The PDK used here is IHP SG13G2 with a modified .lib file: the timing, capacitance and power values were changed, while the .lef, .gds and wire RC files are unchanged. All results below are for the modified .lib, and differ from what the original PDK gives.

### src/rtl/effect_sequencer.sv
// Effect sequencer: hands each upstream sample to the effect bank, returns the
// switch-selected result, and bypasses the dry sample if the bank stalls.
module effect_sequencer #(
    parameter int d_width = 16,
    parameter int TIMEOUT = 255
) (
    input  logic               clk,
    input  logic               reset,
    input  logic [1:0]         i_sw,
    input  logic               i_sample_valid,
    input  logic [d_width-1:0] i_sample,
    output logic               o_sample_ack,
    output logic [d_width-1:0] o_fx_data,
    output logic               o_fx_data_ready,
    input  logic               i_fx_read_enable,
    output logic               o_fx_read_done,
    input  logic               i_fx_data_valid,
    input  logic [d_width-1:0] i_fx_data_sw0,
    input  logic [d_width-1:0] i_fx_data_sw1,
    output logic               o_out_valid,
    output logic [d_width-1:0] o_out_data,
    input  logic               i_out_ready,
    output logic               o_busy,
    output logic               o_timeout,
    output logic [7:0]         o_err_count
);

    typedef enum logic [1:0] {IDLE, WAIT_RD, WAIT_VALID, OUTPUT} state_t;

    localparam logic [15:0] TMO_LIMIT = 16'(TIMEOUT);

    state_t             state;
    logic [1:0]         sw_meta;
    logic [1:0]         sw_sync;
    logic [1:0]         sel_reg;
    logic [d_width-1:0] sample_reg;
    logic [15:0]        tmo_count;
    logic               waiting;
    logic               tmo_hit;
    logic [d_width-1:0] fx_result;

    // The switches are asynchronous; only the synchronized copy is ever latched.
    always_ff @(posedge clk or posedge reset) begin
        if (reset) begin
            sw_meta <= '0;
            sw_sync <= '0;
        end else begin
            sw_meta <= i_sw;
            sw_sync <= sw_meta;
        end
    end

    assign waiting = (state == WAIT_RD) || (state == WAIT_VALID);
    assign tmo_hit = waiting && (tmo_count == TMO_LIMIT);

    always_comb begin
        fx_result = i_fx_data_sw1;
        case (sel_reg)
            2'b00:   fx_result = '0;
            2'b01:   fx_result = i_fx_data_sw0;
            default: fx_result = i_fx_data_sw1;
        endcase
    end

    always_ff @(posedge clk or posedge reset) begin
        if (reset) begin
            state           <= IDLE;
            sample_reg      <= '0;
            sel_reg         <= '0;
            tmo_count       <= '0;
            o_sample_ack    <= 1'b0;
            o_fx_data       <= '0;
            o_fx_data_ready <= 1'b0;
            o_fx_read_done  <= 1'b0;
            o_out_valid     <= 1'b0;
            o_out_data      <= '0;
            o_busy          <= 1'b0;
            o_timeout       <= 1'b0;
            o_err_count     <= '0;
        end else begin
            o_sample_ack   <= 1'b0;
            o_fx_read_done <= 1'b0;
            o_timeout      <= 1'b0;
            if (waiting) begin
                tmo_count <= tmo_count + 16'd1;
            end
            // A stalled bank wins over any handshake arriving in the same cycle.
            if (tmo_hit) begin
                o_out_data      <= sample_reg;
                o_out_valid     <= 1'b1;
                o_fx_data_ready <= 1'b0;
                o_timeout       <= 1'b1;
                if (o_err_count != 8'hFF) begin
                    o_err_count <= o_err_count + 8'd1;
                end
                state <= OUTPUT;
            end else begin
                case (state)
                    IDLE: begin
                        if (i_sample_valid) begin
                            sample_reg      <= i_sample;
                            sel_reg         <= sw_sync;
                            o_fx_data       <= i_sample;
                            o_fx_data_ready <= 1'b1;
                            o_sample_ack    <= 1'b1;
                            o_busy          <= 1'b1;
                            tmo_count       <= '0;
                            state           <= WAIT_RD;
                        end
                    end
                    WAIT_RD: begin
                        if (i_fx_read_enable) begin
                            o_fx_data_ready <= 1'b0;
                            o_fx_read_done  <= 1'b1;
                            state           <= WAIT_VALID;
                        end
                    end
                    WAIT_VALID: begin
                        if (i_fx_data_valid) begin
                            o_out_data  <= fx_result;
                            o_out_valid <= 1'b1;
                            state       <= OUTPUT;
                        end
                    end
                    OUTPUT: begin
                        if (i_out_ready) begin
                            o_out_valid <= 1'b0;
                            o_busy      <= 1'b0;
                            state       <= IDLE;
                        end
                    end
                    default: state <= IDLE;
                endcase
            end
        end
    end

endmodule

### config.mk
export PLATFORM = ihp-sg13g2
export DESIGN_NAME = effect_sequencer
export DESIGN_NICKNAME = d
export VERILOG_FILES = /design/src/rtl/effect_sequencer.sv
export SDC_FILE = /design/constraint.sdc
export NUM_CORES = 1
export LEC_CHECK = 0
export ABC_AREA = 0
export BUFFER_PORTS_ARGS = -buffer_cell sg13g2_buf_2
export CAP_MARGIN = 25
export CORE_MARGIN = 20
export CORE_UTILIZATION = 25
export CTS_CLUSTER_SIZE = 6
export DETAILED_ROUTE_END_ITERATION = 16
export GPL_TIMING_DRIVEN = 0
export LIB_FILES = /design/modified/sg13g2_stdcell_typ_1p20V_25C.lib
export REMOVE_ABC_BUFFERS = 1
export SLEW_MARGIN = 10
export SYNTH_ARGS = -nofsm -noshare
export SYNTH_HDL_FRONTEND = slang
export SYNTH_SLANG_ARGS = --single-unit
### constraint.sdc
create_clock -name clk -period 1.8 [get_ports clk]
set_clock_uncertainty 0.15 [all_clocks]
set_input_delay 0.36 -clock clk [delete_from_list [all_inputs] [get_ports clk]]
set_output_delay 0.36 -clock clk [all_outputs]
set_load 0.03 [all_outputs]
### ihp-sg13g2_excerpts/config.mk
# From ihp-sg13g2/config.mk (excerpt)
# The design's config.mk overrides what is set with ?=.
export DONT_USE_CELLS += \
sg13g2_lgcp_1 \
sg13g2_sighold \
sg13g2_slgcp_1 \
sg13g2_dfrbp_2
export MIN_ROUTING_LAYER    ?= Metal2
export MAX_ROUTING_LAYER    ?= Metal5
### ihp-sg13g2_excerpts/tech.lef
# From ihp-sg13g2/lef/sg13g2_tech.lef (excerpt)
LAYER Metal2
  TYPE ROUTING ;
  DIRECTION VERTICAL ;
  PITCH 0.48 ;
  WIDTH 0.20 ;
END Metal2
LAYER Metal3
  TYPE ROUTING ;
  DIRECTION HORIZONTAL ;
  PITCH 0.42 ;
  WIDTH 0.20 ;
END Metal3
LAYER Metal4
  TYPE ROUTING ;
  DIRECTION VERTICAL ;
  PITCH 0.48 ;
  WIDTH 0.20 ;
END Metal4
LAYER Metal5
  TYPE ROUTING ;
  DIRECTION HORIZONTAL ;
  PITCH 0.42 ;
  WIDTH 0.20 ;
END Metal5
# From ihp-sg13g2/lef/sg13g2_stdcell.lef (excerpt)
SITE CoreSite
  CLASS CORE ;
  SIZE 0.48 BY 3.78 ;
END CoreSite
### ihp-sg13g2_excerpts/setRC.tcl
# From ihp-sg13g2/setRC.tcl (excerpt)
# kohm/um and pF/um, for estimates until the routed wires are extracted.
set_layer_rc -layer Metal2 -resistance 2.53519E-03 -capacitance 1.69121E-04
set_layer_rc -layer Metal3 -resistance 1.54329E-03 -capacitance 1.82832E-04
set_layer_rc -layer Metal4 -resistance 6.31424E-04 -capacitance 1.66454E-04
set_layer_rc -layer Metal5 -resistance 6.84051E-04 -capacitance 8.57431E-05
set_wire_rc -signal -resistance 2.07259E-03 -capacitance 1.73072E-04
set_wire_rc -clock -resistance 2.48603E-03 -capacitance 1.44812E-04
### ihp-sg13g2_excerpts/modified/cells.lib
/* modified .lib (not the original values) */
/* An excerpt, not the whole library; the values are the modified ones that the flow read. Cells:
   for some kinds of gate, the type with the most total area after synthesis. It also covers part of
   the worst setup path after layout. Delay tables are given for some arcs of that path, cut to the
   rows and columns near its slews and loads. Where several tables fit an arc's edges, the slowest
   sets its delay; tables that set no delay on this path are left out. Further tables are examples,
   with their first few index points only. Other cells, attributes and tables are omitted. */
/* /design/modified/sg13g2_stdcell_typ_1p20V_25C.lib (modified) */
library (sg13g2_stdcell_typ_1p20V_25C) {
  delay_model : table_lookup;
  capacitive_load_unit (1,pf);
  leakage_power_unit : "1pW";
  time_unit : "1ns";
  voltage_unit : "1V";
  nom_voltage : 1.2;
  power_lut_template (POWER_7x7ds1) {
    variable_1 : input_transition_time;
    variable_2 : total_output_net_capacitance;
  }
  lu_table_template (TIMING_DELAY_7x7ds1) {
    variable_1 : input_net_transition;
    variable_2 : total_output_net_capacitance;
  }
  power_lut_template (passive_POWER_7x1ds1) {
    variable_1 : input_transition_time;
  }
  cell (sg13g2_a21oi_1) {
    area : 9.072;
    cell_leakage_power : 122.49;
    pin (Y) {
      direction : "output";
      function : "!((A1*A2)+B1)";
      max_capacitance : 0.3;
      timing () {
        related_pin : "A1";
        timing_sense : negative_unate;
        timing_type : combinational;
        cell_rise (TIMING_DELAY_7x7ds1) {
          index_1 ("0.0186, 0.0966");
          index_2 ("0.001, 0.0234");
          values ( \
            "0.0647361, 0.24661", \
            "0.100254, 0.291404" \
          );
        }
      }
    }
    pin (A1) {
      direction : "input";
      capacitance : 0.00343587;
      rise_capacitance : 0.00340395;
      fall_capacitance : 0.00346779;
    }
    pin (A2) {
      direction : "input";
      capacitance : 0.00347642;
      rise_capacitance : 0.00352923;
      fall_capacitance : 0.0034236;
    }
    pin (B1) {
      direction : "input";
      capacitance : 0.00328125;
      rise_capacitance : 0.00336163;
      fall_capacitance : 0.00320088;
    }
  }
  cell (sg13g2_and2_1) {
    area : 9.072;
    cell_leakage_power : 144.491;
    pin (X) {
      direction : "output";
      function : "(A*B)";
      max_capacitance : 0.3;
    }
    pin (A) {
      direction : "input";
      capacitance : 0.00322905;
      rise_capacitance : 0.00323135;
      fall_capacitance : 0.00322674;
    }
    pin (B) {
      direction : "input";
      capacitance : 0.00322087;
      rise_capacitance : 0.00328866;
      fall_capacitance : 0.00315308;
    }
  }
  cell (sg13g2_and4_1) {
    area : 14.5152;
    pin (X) {
      direction : "output";
      function : "(A*B*C*D)";
      max_capacitance : 0.3;
      timing () {
        related_pin : "A";
        timing_sense : positive_unate;
        timing_type : combinational;
        cell_rise (TIMING_DELAY_7x7ds1) {
          index_1 ("0.0186, 0.0966, 0.174");
          index_2 ("0.001, 0.0234, 0.039");
          values ( \
            "0.157021, 0.271377, 0.334261", \
            "0.198527, 0.31383, 0.376602", \
            "0.232426, 0.348995, 0.412185" \
          );
        }
      }
    }
    pin (A) {
      direction : "input";
      capacitance : 0.00300961;
      rise_capacitance : 0.00299263;
      fall_capacitance : 0.00302659;
    }
    pin (B) {
      direction : "input";
      capacitance : 0.00316965;
      rise_capacitance : 0.00321343;
      fall_capacitance : 0.00312586;
    }
    pin (C) {
      direction : "input";
      capacitance : 0.00316381;
      rise_capacitance : 0.00321941;
      fall_capacitance : 0.00310821;
    }
    pin (D) {
      direction : "input";
      capacitance : 0.00317392;
      rise_capacitance : 0.00324151;
      fall_capacitance : 0.00310632;
    }
  }
  cell (sg13g2_buf_1) {
    area : 7.2576;
    cell_leakage_power : 104.801;
    pin (X) {
      direction : "output";
      function : "A";
      max_capacitance : 0.3;
      timing () {
        related_pin : "A";
        timing_sense : positive_unate;
        timing_type : combinational;
        cell_fall (TIMING_DELAY_7x7ds1) {
          index_1 ("0.0186, 0.0966, 0.174");
          index_2 ("0.001, 0.0234");
          values ( \
            "0.0511174, 0.104654", \
            "0.0829169, 0.137872", \
            "0.102258, 0.15856" \
          );
        }
      }
    }
    pin (A) {
      direction : "input";
      capacitance : 0.0024671;
      rise_capacitance : 0.00249908;
      fall_capacitance : 0.00243511;
    }
  }
  cell (sg13g2_dfrbpq_1) {
    area : 48.9888;
    cell_leakage_power : 423.728;
    pin (Q) {
      direction : "output";
      function : "IQ";
      max_capacitance : 0.3;
      timing () {
        related_pin : "CLK";
        timing_sense : non_unate;
        timing_type : rising_edge;
        cell_rise (TIMING_DELAY_7x7ds1) {
          index_1 ("0.0186, 0.0966, 0.174");
          index_2 ("0.0234, 0.039, 0.0648");
          values ( \
            "0.254789, 0.304603, 0.387253", \
            "0.298657, 0.348604, 0.430843", \
            "0.328037, 0.377972, 0.460198" \
          );
        }
      }
    }
    pin (CLK) {
      direction : "input";
      capacitance : 0.00332362;
      rise_capacitance : 0.00356322;
      fall_capacitance : 0.00304408;
      internal_power () {
        rise_power (passive_POWER_7x1ds1) {
          index_1 ("0.0186, 0.0966");
          values ( \
            "0.0151341, 0.0146049" \
          );
        }
      }
    }
    pin (D) {
      direction : "input";
      capacitance : 0.00170354;
      rise_capacitance : 0.00169144;
      fall_capacitance : 0.00171566;
    }
    pin (RESET_B) {
      direction : "input";
      capacitance : 0.00610399;
      rise_capacitance : 0.00611591;
      fall_capacitance : 0.00609406;
    }
    ff (IQ,IQN) {
      clear : "RESET_B'";
      clocked_on : "CLK";
      next_state : "D";
    }
  }
  cell (sg13g2_inv_1) {
    area : 5.4432;
    cell_leakage_power : 80.6441;
    pin (Y) {
      direction : "output";
      function : "!(A)";
      max_capacitance : 0.3;
      timing () {
        related_pin : "A";
        timing_sense : negative_unate;
        timing_type : combinational;
        cell_rise (TIMING_DELAY_7x7ds1) {
          index_1 ("0.0186, 0.0966, 0.174");
          index_2 ("0.001, 0.0234");
          values ( \
            "0.0166574, 0.0687665", \
            "0.0322651, 0.103177", \
            "0.040062, 0.130434" \
          );
        }
      }
    }
    pin (A) {
      direction : "input";
      capacitance : 0.00332624;
      rise_capacitance : 0.00338627;
      fall_capacitance : 0.00326622;
    }
  }
  cell (sg13g2_mux2_1) {
    area : 18.144;
    cell_leakage_power : 182.291;
    pin (X) {
      direction : "output";
      function : "(!S*A0)+(S*A1)";
      max_capacitance : 0.3;
      timing () {
        related_pin : "A0";
        timing_sense : positive_unate;
        timing_type : combinational;
        cell_rise (TIMING_DELAY_7x7ds1) {
          index_1 ("0.0186, 0.0966, 0.174");
          index_2 ("0.001, 0.0234, 0.039");
          values ( \
            "0.0800954, 0.151691, 0.196694", \
            "0.1161, 0.188033, 0.233133", \
            "0.1406, 0.213439, 0.258684" \
          );
        }
      }
      internal_power () {
        related_pin : "S";
        rise_power (POWER_7x7ds1) {
          index_1 ("0.0186, 0.0966");
          index_2 ("0.001, 0.0234");
          values ( \
            "0.0133429, 0.0139023", \
            "0.0132086, 0.0137397" \
          );
        }
      }
    }
    pin (A0) {
      direction : "input";
      capacitance : 0.00264152;
      rise_capacitance : 0.00268186;
      fall_capacitance : 0.00260118;
    }
    pin (A1) {
      direction : "input";
      capacitance : 0.00274038;
      rise_capacitance : 0.00278056;
      fall_capacitance : 0.0027002;
    }
    pin (S) {
      direction : "input";
      capacitance : 0.00479779;
      rise_capacitance : 0.00484176;
      fall_capacitance : 0.00475383;
    }
  }
  cell (sg13g2_nand2_1) {
    area : 7.2576;
    cell_leakage_power : 58.4968;
    pin (Y) {
      direction : "output";
      function : "!(A*B)";
      max_capacitance : 0.3;
    }
    pin (A) {
      direction : "input";
      capacitance : 0.00268391;
      rise_capacitance : 0.00272271;
      fall_capacitance : 0.00264512;
    }
    pin (B) {
      direction : "input";
      capacitance : 0.00276965;
      rise_capacitance : 0.00287931;
      fall_capacitance : 0.00265999;
    }
  }
  cell (sg13g2_nand3_1) {
    area : 9.072;
    pin (Y) {
      direction : "output";
      function : "!(A*B*C)";
      max_capacitance : 0.3;
      timing () {
        related_pin : "A";
        timing_sense : negative_unate;
        timing_type : combinational;
        cell_fall (TIMING_DELAY_7x7ds1) {
          index_1 ("0.0966, 0.174");
          index_2 ("0.001, 0.0234");
          values ( \
            "0.0603959, 0.18886", \
            "0.0745009, 0.219526" \
          );
        }
      }
    }
    pin (A) {
      direction : "input";
      capacitance : 0.00267819;
      rise_capacitance : 0.00271164;
      fall_capacitance : 0.00264473;
    }
    pin (B) {
      direction : "input";
      capacitance : 0.00279883;
      rise_capacitance : 0.00289687;
      fall_capacitance : 0.00270079;
    }
    pin (C) {
      direction : "input";
      capacitance : 0.00277063;
      rise_capacitance : 0.00288323;
      fall_capacitance : 0.00265802;
    }
  }
  cell (sg13g2_nand4_1) {
    area : 10.8864;
    pin (Y) {
      direction : "output";
      function : "!(A*B*C*D)";
      max_capacitance : 0.3;
      timing () {
        related_pin : "D";
        timing_sense : negative_unate;
        timing_type : combinational;
        cell_fall (TIMING_DELAY_7x7ds1) {
          index_1 ("0.0966, 0.174, 0.3294, 0.6408");
          index_2 ("0.001, 0.0234, 0.039");
          values ( \
            "0.0946508, 0.252287, 0.359219", \
            "0.110055, 0.272689, 0.380089", \
            "0.132666, 0.307993, 0.418093", \
            "0.163242, 0.367468, 0.485113" \
          );
        }
      }
    }
    pin (A) {
      direction : "input";
      capacitance : 0.00267006;
      rise_capacitance : 0.0026993;
      fall_capacitance : 0.00264081;
    }
    pin (B) {
      direction : "input";
      capacitance : 0.00279962;
      rise_capacitance : 0.00288949;
      fall_capacitance : 0.00270973;
    }
    pin (C) {
      direction : "input";
      capacitance : 0.00281704;
      rise_capacitance : 0.00291873;
      fall_capacitance : 0.00271534;
    }
    pin (D) {
      direction : "input";
      capacitance : 0.00278939;
      rise_capacitance : 0.00290278;
      fall_capacitance : 0.002676;
    }
  }
  cell (sg13g2_nor2_1) {
    area : 7.2576;
    cell_leakage_power : 80.4358;
    pin (Y) {
      direction : "output";
      function : "!(A+B)";
      max_capacitance : 0.3;
      internal_power () {
        related_pin : "B";
        rise_power (POWER_7x7ds1) {
          index_1 ("0.0186, 0.0966");
          index_2 ("0.001, 0.0234");
          values ( \
            "0.00240467, 0.00285444", \
            "0.00231487, 0.00258177" \
          );
        }
      }
    }
    pin (A) {
      direction : "input";
      capacitance : 0.00276702;
      rise_capacitance : 0.00274108;
      fall_capacitance : 0.00279295;
    }
    pin (B) {
      direction : "input";
      capacitance : 0.00265634;
      rise_capacitance : 0.00272342;
      fall_capacitance : 0.00258926;
    }
  }
  cell (sg13g2_nor4_2) {
    area : 21.7728;
    pin (Y) {
      direction : "output";
      function : "!(A+B+C+D)";
      max_capacitance : 0.6;
      timing () {
        related_pin : "B";
        timing_sense : negative_unate;
        timing_type : combinational;
        cell_rise (TIMING_DELAY_7x7ds1) {
          index_1 ("0.0186, 0.0966");
          index_2 ("0.001, 0.0468");
          values ( \
            "0.0819295, 0.293531", \
            "0.101464, 0.314089" \
          );
        }
      }
    }
    pin (A) {
      direction : "input";
      capacitance : 0.00524058;
      rise_capacitance : 0.00518004;
      fall_capacitance : 0.00530111;
    }
    pin (B) {
      direction : "input";
      capacitance : 0.00520262;
      rise_capacitance : 0.00518683;
      fall_capacitance : 0.00521839;
    }
    pin (C) {
      direction : "input";
      capacitance : 0.00516157;
      rise_capacitance : 0.00518714;
      fall_capacitance : 0.00513601;
    }
    pin (D) {
      direction : "input";
      capacitance : 0.00503591;
      rise_capacitance : 0.005204;
      fall_capacitance : 0.00486783;
    }
  }
  cell (sg13g2_o21ai_1) {
    area : 9.072;
    cell_leakage_power : 91.1808;
    pin (Y) {
      direction : "output";
      function : "!((A1+A2)*B1)";
      max_capacitance : 0.3;
      timing () {
        related_pin : "A1";
        timing_sense : negative_unate;
        timing_type : combinational;
        cell_rise (TIMING_DELAY_7x7ds1) {
          index_1 ("0.0186, 0.0966");
          index_2 ("0.001, 0.0234");
          values ( \
            "0.0655047, 0.219154", \
            "0.0934413, 0.250911" \
          );
        }
      }
    }
    pin (A1) {
      direction : "input";
      capacitance : 0.00380985;
      rise_capacitance : 0.00391452;
      fall_capacitance : 0.00370518;
    }
    pin (A2) {
      direction : "input";
      capacitance : 0.00377488;
      rise_capacitance : 0.00398612;
      fall_capacitance : 0.00356364;
    }
    pin (B1) {
      direction : "input";
      capacitance : 0.00362688;
      rise_capacitance : 0.00372857;
      fall_capacitance : 0.00352519;
    }
  }
  cell (sg13g2_or3_1) {
    area : 12.7008;
    cell_leakage_power : 96.3192;
    pin (X) {
      direction : "output";
      function : "(A+B+C)";
      max_capacitance : 0.3;
      timing () {
        related_pin : "A";
        timing_sense : positive_unate;
        timing_type : combinational;
        cell_rise (TIMING_DELAY_7x7ds1) {
          index_1 ("0.0186, 0.0966, 0.174");
          index_2 ("0.001, 0.0234, 0.039");
          values ( \
            "0.0581008, 0.118977, 0.158316", \
            "0.0948978, 0.156129, 0.195432", \
            "0.119915, 0.182129, 0.221398" \
          );
        }
      }
    }
    pin (A) {
      direction : "input";
      capacitance : 0.00249046;
      rise_capacitance : 0.00250062;
      fall_capacitance : 0.00248031;
    }
    pin (B) {
      direction : "input";
      capacitance : 0.00242652;
      rise_capacitance : 0.0024618;
      fall_capacitance : 0.00239124;
    }
    pin (C) {
      direction : "input";
      capacitance : 0.00230696;
      rise_capacitance : 0.00239941;
      fall_capacitance : 0.00221451;
    }
  }
  cell (sg13g2_xnor2_1) {
    area : 14.5152;
    pin (Y) {
      direction : "output";
      function : "!(A^B)";
      max_capacitance : 0.3;
      timing () {
        related_pin : "B";
        timing_sense : positive_unate;
        timing_type : combinational;
        when : "A";
        cell_fall (TIMING_DELAY_7x7ds1) {
          index_1 ("0.0186, 0.0966, 0.174");
          index_2 ("0.001, 0.0234");
          values ( \
            "0.0971189, 0.220307", \
            "0.140343, 0.266788", \
            "0.16841, 0.296417" \
          );
        }
      }
    }
    pin (A) {
      direction : "input";
      capacitance : 0.00635262;
      rise_capacitance : 0.00639013;
      fall_capacitance : 0.00631512;
    }
    pin (B) {
      direction : "input";
      capacitance : 0.00574979;
      rise_capacitance : 0.00577386;
      fall_capacitance : 0.00572572;
    }
  }
  cell (sg13g2_xor2_1) {
    area : 14.5152;
    cell_leakage_power : 231.021;
    pin (X) {
      direction : "output";
      function : "(A^B)";
      max_capacitance : 0.3;
    }
    pin (A) {
      direction : "input";
      capacitance : 0.00649216;
      rise_capacitance : 0.00656942;
      fall_capacitance : 0.00641487;
    }
    pin (B) {
      direction : "input";
      capacitance : 0.00580324;
      rise_capacitance : 0.00589495;
      fall_capacitance : 0.00571153;
    }
  }
}
(results with the modified .lib)
; ---- Word-level counts from Yosys, hierarchy flattened
; Index checks and enable logic that the tools add are counted.
[totals]
reg_bits = 70
elab_cells = 75
[op_classes]
addsub = 2
n_eq_ne = 12
n_reduce_logical = 16
bitwise = 1
n_mux = 30
[op_table]
columns = operator, n
row1 = two-way mux 16 bit, 7
row2 = one-hot mux 16 bit (2 select lines), 1
row3 = adder 16 x 1 -> 16 bit (second input constant), 1
row4 = == test 16 x 8 -> 1 bit (second input constant), 1
row5 = two-way mux 1 bit, 13
row6 = != test 3 bit (second input constant), 4
row7 = two-way mux 2 bit, 5
row8 = AND reduction 3 bit, 3
row9 = adder 8 x 1 -> 8 bit (second input constant), 1
row10 = != test 8 bit (second input constant), 1
row11 = one-hot mux 2 bit (4 select lines), 1
row12 = AND reduction 4 bit, 2
row13 = one-hot mux 1 bit (2 select lines), 3
row14 = nonzero test 2 bit, 3
row15 = nonzero test 3 bit, 2
row16 = == test 2 x 1 -> 1 bit (second input constant), 2
row17 = == test 2 bit (second input constant), 2
row18 = zero test 2 bit, 2
row19 = != test 2 bit (second input constant), 2
row20 = AND reduction 2 bit, 2
row21 = logical AND 1 bit, 1
row22 = logical OR 1 bit, 1
row23 = NOT 1 bit, 1

; ---- Longest topological paths before layout
[depth]
word_depth = 6
ltp_mapped = 8

; ---- Worst setup path after synthesis
; Ideal clock, no wire load.
[synth_timing]
path_type = register to register
start = register state[1]
end = register tmo_count[15]
path_buffers = 1
path_stages_with_launch = 7
arrival_ns = 1.195
path_slack_ns = 0.299
required_time_ns = 1.494
setup_time_ns = 0.156
cell_sequence = dfrbpq_1 -> buf_8 -> xor2_1 -> and3_2 -> nand3_1 -> or3_1 -> a21oi_1
[synth_via]
elab_chain_cells = 6
elab_cells_between_ends = 9
cone_classes = eq/ne (2) / mux (4) / reduce/logical (3)
[synth_rtl]
columns = item, line_no
row1 = start: declaration, 32  ; state_t state;
row2 = start signal: assignment, 67  ; state <= IDLE;
row3 = start signal: assignment, 96  ; state <= OUTPUT;
row4 = start signal: assignment, 108  ; state <= WAIT_RD;
row5 = == test 2 x 1 -> 1 bit / == test 2 bit (equally long branches), 53  ; assign waiting = (state == WAIT_RD) || (state == WAIT_VALID);
row6 = logical OR 1 bit, 53
row7 = two-way mux 16 bit, 84  ; if (waiting) begin
row8 = two-way mux 16 bit, 100  ; if (i_sample_valid) begin
row9 = two-way mux 16 bit, 98  ; case (state)
row10 = two-way mux 16 bit *, 88  ; if (tmo_hit) begin
row11 = end signal: assignment, 85  ; tmo_count <= tmo_count + 16'd1;
row12 = end: declaration, 37  ; logic [15:0] tmo_count;
; Every way passes the cells marked *; elsewhere a longest branch is shown, timed or not.
; A chain may end at the register's enable or synchronous reset.

; ---- Worst setup path after layout
[layout_timing]
start = register tmo_count[0]
end = register o_err_count[3]
[layout_via]
elab_chain_cells = 3
[layout_rtl]
columns = item, line_no
row1 = == test 16 x 8 -> 1 bit, 54  ; assign tmo_hit = waiting && (tmo_count == TMO_LIMIT);
row2 = logical AND 1 bit, 54
row3 = AND reduction 2 bit (no source line), --
row4 = end signal: assignment, 94  ; o_err_count <= o_err_count + 8'd1;
row5 = end: declaration, 25  ; output logic [7:0] o_err_count
; Every way passes these cells.

; ---- Use of the excerpt's cells after synthesis
[synth_cell_usage]
columns = cell, n, total_area_um2
row1 = dfrbpq_1, 70, 3429.2
row2 = mux2_1, 19, 344.7
row3 = nor2_1, 33, 239.5
row4 = o21ai_1, 24, 217.7
row5 = nand2_1, 28, 203.2
row6 = a21oi_1, 22, 199.6
row7 = xor2_1, 10, 145.2
row8 = xnor2_1, 9, 130.6
row9 = buf_1, 17, 123.4
row10 = and2_1, 8, 72.6
row11 = and4_1, 5, 72.6
row12 = nand3_1, 7, 63.5
row13 = nand4_1, 5, 54.4
row14 = inv_1, 5, 27.2
row15 = or3_1, 2, 25.4
row16 = nor4_2, 1, 21.8
row17 = types not in the excerpt (13), 44, 494.7
row18 = all cells, 309, 5865.4

; ---- Slew, load and delay along the final worst setup path
; Extracted parasitics: loads include the wires, and delays are computed at the effective capacitance, not at the whole load.
[layout_path_start]
path_type = register to register
launch_clock_arrival_ns = 0.2920
[layout_path_arcs]
columns = cell, pins, edges, input_wire_delay_ns, input_slew_ns, fanout, output_load_pF, arc_delay_ns, t_out_ns
row1 = dfrbpq_1, CLK to Q, rise to rise, 0.0000, 0.0274, 7, 0.0326, 0.2890, 0.5810
row2 = and4_1, A to X, rise to rise, 0.0003, 0.1582, 3, 0.0152, 0.2993, 0.8806
row3 = nand3_1, A to Y, rise to fall, 0.0001, 0.1186, 2, 0.0087, 0.1104, 0.9912
row4 = buf_1, A to X, fall to fall, 0.0001, 0.0917, 2, 0.0107, 0.1046, 1.0958
row5 = nor4_2, B to Y, fall to rise, 0.0001, 0.0419, 6, 0.0346, 0.2426, 1.3385
row6 = nand4_1, D to Y, rise to fall, 0.0008, 0.2599, 1, 0.0084, 0.1783, 1.5176
row7 = xnor2_1, B to Y, fall to fall, 0.0001, 0.1185, 1, 0.0026, 0.1574, 1.6750
[layout_capture]
arrival_ns = 1.6750
required_time_ns = 1.8010
path_slack_ns = 0.1260

(results with the modified .lib)
==> results.md <==
* Status: complete, but fails checks
* Failing checks: max-fanout violations
* Slew Limit Headroom at 89.0%
* Share of layout cells above drive strength 1 at 28.2%
* Final core utilization at 34.8%
* Final setup viols at 0
* Post-route ant nets at 0
* CTS Buf Count at 17
* Routed wire per std cell at 29.7 um
* Worst Hold Class: reg -> reg
* Min Tclk post-route at 1670 ps
* RSZ-0062 raised after global routing: no
* Die Height at 193 um
* Die area at 37300 um^2
* Critical Path Max Stage Delay at 300 ps
* Pre-CTS WS at -416 ps
* Hold Vio Cnt, Final at 0
* Max-slew violations at 0
* Critical-path top delay cell: and4_1
* Reg clk slew, reported paths at 30 ps
* Largest net degree at the start of global routing at 17
* Cell Chain, Critical Path: and4_1, nand3_1, buf_1, nor4_2, nand4_1, xnor2_1
* Hold_ws at 72.2 ps
* CP delay by family, top: simple AND/OR/NAND/NOR gates
* PortBufs at 101
* Average size of a mapped cell at 19.0 um^2
* Worst reg2reg startpoint: tmo_count[0]$_DFF_PP0_
* Vias per cell at 5.86
* Worst Hold Path Cells at 0
* DRT Wirelength at 13800 um
* WL Metal3 at 6330 um
* Critical path capture point type: flop
* Clk sink count at 70
* Starting DRT DRC Count at 96
* Multi-input logic area at 2250 um^2
* Count of cell types in the netlist at 29
* Top post-synthesis cells by count: 70 x dfrbpq_1, 33 x nor2_1, 28 x nand2_1
* Layout net count at 513
* Routed length on Metal4 at 104 um
* Final Cycle Share at 93.0%
* CTS max path bufs at 2
* Max-cap violations at 0
* Synth top area share at 58.5%
* Initial Util at 26.1%
* CP max FO at 7
* Final worst setup slack at 126 ps
* Antenna violations before repair at 0
* Worst path bufs/invs at 1
* Yosys reg bits at 70
* Metal2 WL at 7360 um
* Power Dens Cells at 1030 nW/um^2
* Worst Hold End: sw_sync[1]$_DFF_PP0_
* Hpwl dp at 10600 um
* Clock Root Buffer: buf_8
* First-pass GRT wire length at 20700 um
* Skew-Pair Late Insertion Delay at 290 ps
* Hold Crit Start: sw_meta[1]$_DFF_PP0_
* Routability cong. at 0.478
* All-Layer GR Usage at 5.03%
* Layout fillers at 1447
* Total gr overflow at 0
* Maximum VDD drop at 10.0 mV
* R2R Setup Slk at 130 ps
* Worst path required time at 1800 ps
* Max-fanout violation count at 1
* Ant. Diodes at 0
* Main synth FF type: dfrbpq_1
* Tap cells at 0
* Storage cell area at 3430 um^2
* Critical setup path kind: reg -> reg
* Register area share after synthesis at 58.5%
* Die Wd at 193 um
* Routed via count at 2727
* CP Data Arrival Time at 1680 ps
* Drt pass-1 iters at 4
* Core area at 22500 um^2
* Peak Freq at 0.597 GHz
* Worst r2r path cells at 6
* Synth Cell Area at 5870 um^2
* Area Growth Syn to Fin at 33.4%
* Vias in the first global route at 2944
* Crit start category: flop
* Worst-Margin Slew at 277 ps
* # IOs at 102
* H-tree level count at 4
* Count leader, synth: dfrbpq_1
* Yosys warns at 1
* Leakage power at 991 nW
* RR Endpoint: o_err_count[3]$_DFFE_PP0P_
* Row count at 39
* CTS tree: built
* Biggest area consumer among synthesized cells: dfrbpq_1
* Synth area leaders: dfrbpq_1 58%, mux2_1 5.9%, nor2_1 4.1%
* DR DRC count at 0
* Post-Synthesis Cells at 309
[per-stage QoR]
stage	TNS, ps	std cells	total power [mW]	cell area [um^2]
after floorplan	-13390	290	5.07	5710
after global placement	-69750	391	5.65	6630
after detailed placement	-4740	429	5.75	6900
after CTS	0	465	8.15	7810
after global routing	0	465	8.40	7830
final	0	465	8.10	7830
[worst max-delay path by stage]
stage | start | to | slack [ps] | cells after the start
after global routing | state[1]$_DFFE_PP0P_ | tmo_count[13]$_DFF_PP0_ | 20 | 8
after CTS | state[0]$_DFFE_PP0P_ | tmo_count[15]$_DFF_PP0_ | 30 | 9
after detailed placement | state[0]$_DFFE_PP0P_ | o_err_count[6]$_DFFE_PP0P_ | -420 | 9
final | tmo_count[0]$_DFF_PP0_ | o_err_count[3]$_DFFE_PP0P_ | 130 | 6
after floorplan | state[1]$_DFFE_PP0P_ | o_err_count[6]$_DFFE_PP0P_ | -440 | 5
after global placement | state[1]$_DFFE_PP0P_ | o_err_count[6]$_DFFE_PP0P_ | -960 | 5
[layer usage]
layer / vias to the layer above / share of wire (%) / track usage [%]
Metal1: 1442 / - / -
Metal2: 1260 / 53 / 12.2
Metal3: 25 / 46 / 8.31
Metal4: 0 / 0.75 / 0
Metal5: - / 0 / 0
[layout make-up]
cell class / count / share of cell area, %
flip-flops and latches: 70 / 43.8
inverters: 5 / 0.348
clock inverters: 10 / 0.695
multi-input cells: 215 / 28.8
clock buffers: 17 / 9.57
repair buffers: 148 / 16.8
[power by group]
part	total, mW	switching [mW]	internal, mW
Clock	2.33	0.615	1.72
Combinational	1.76	0.941	0.818
Sequential	4.01	0.221	3.79
Total	8.10	1.78	6.32
[logic make-up after synthesis]
family	Yosys count	share of synthesized area (%)
AO/OA/AOI/OAI	67	11.3
XOR/XNOR	19	4.70
buffers and inverters	24	3.12
flip-flops	70	58.5
multiplexers	19	5.88
AND/OR/NAND/NOR	110	16.5
[placed cells by master, fill, tap and decap left out, types with 2 or more instances in the layout]
cell type / count
nor4_1: 3
nor2_1: 33
and3_1: 2
inv_1: 15
nand3_1: 7
buf_8: 2
a22oi_1: 16
and4_1: 5
o21ai_1: 24
and2_1: 8
nand2b_1: 5
xor2_1: 10
buf_16: 16
nor3_1: 3
or3_1: 2
a21oi_1: 22
dfrbpq_1: 69
buf_2: 108
xnor2_1: 9
nor2b_1: 5
nand4_1: 5
nand2_1: 28
a221oi_1: 4
dlygate4sd3_1: 2
buf_1: 36
mux2_1: 19
[what timing repair did]
| item | CTS | global route |
|---|---|---|
| setup buffers | 8 | 1 |
| endpoints found under the setup margin | 34 | 32 |
| pin swaps | 2 | 0 |
| hold buffers | 2 | 0 |
| gates resized for setup | 6 | 4 |
| endpoints found under the hold margin | 2 | 0 |
Note: power is estimated with default switching activity, not from simulation.
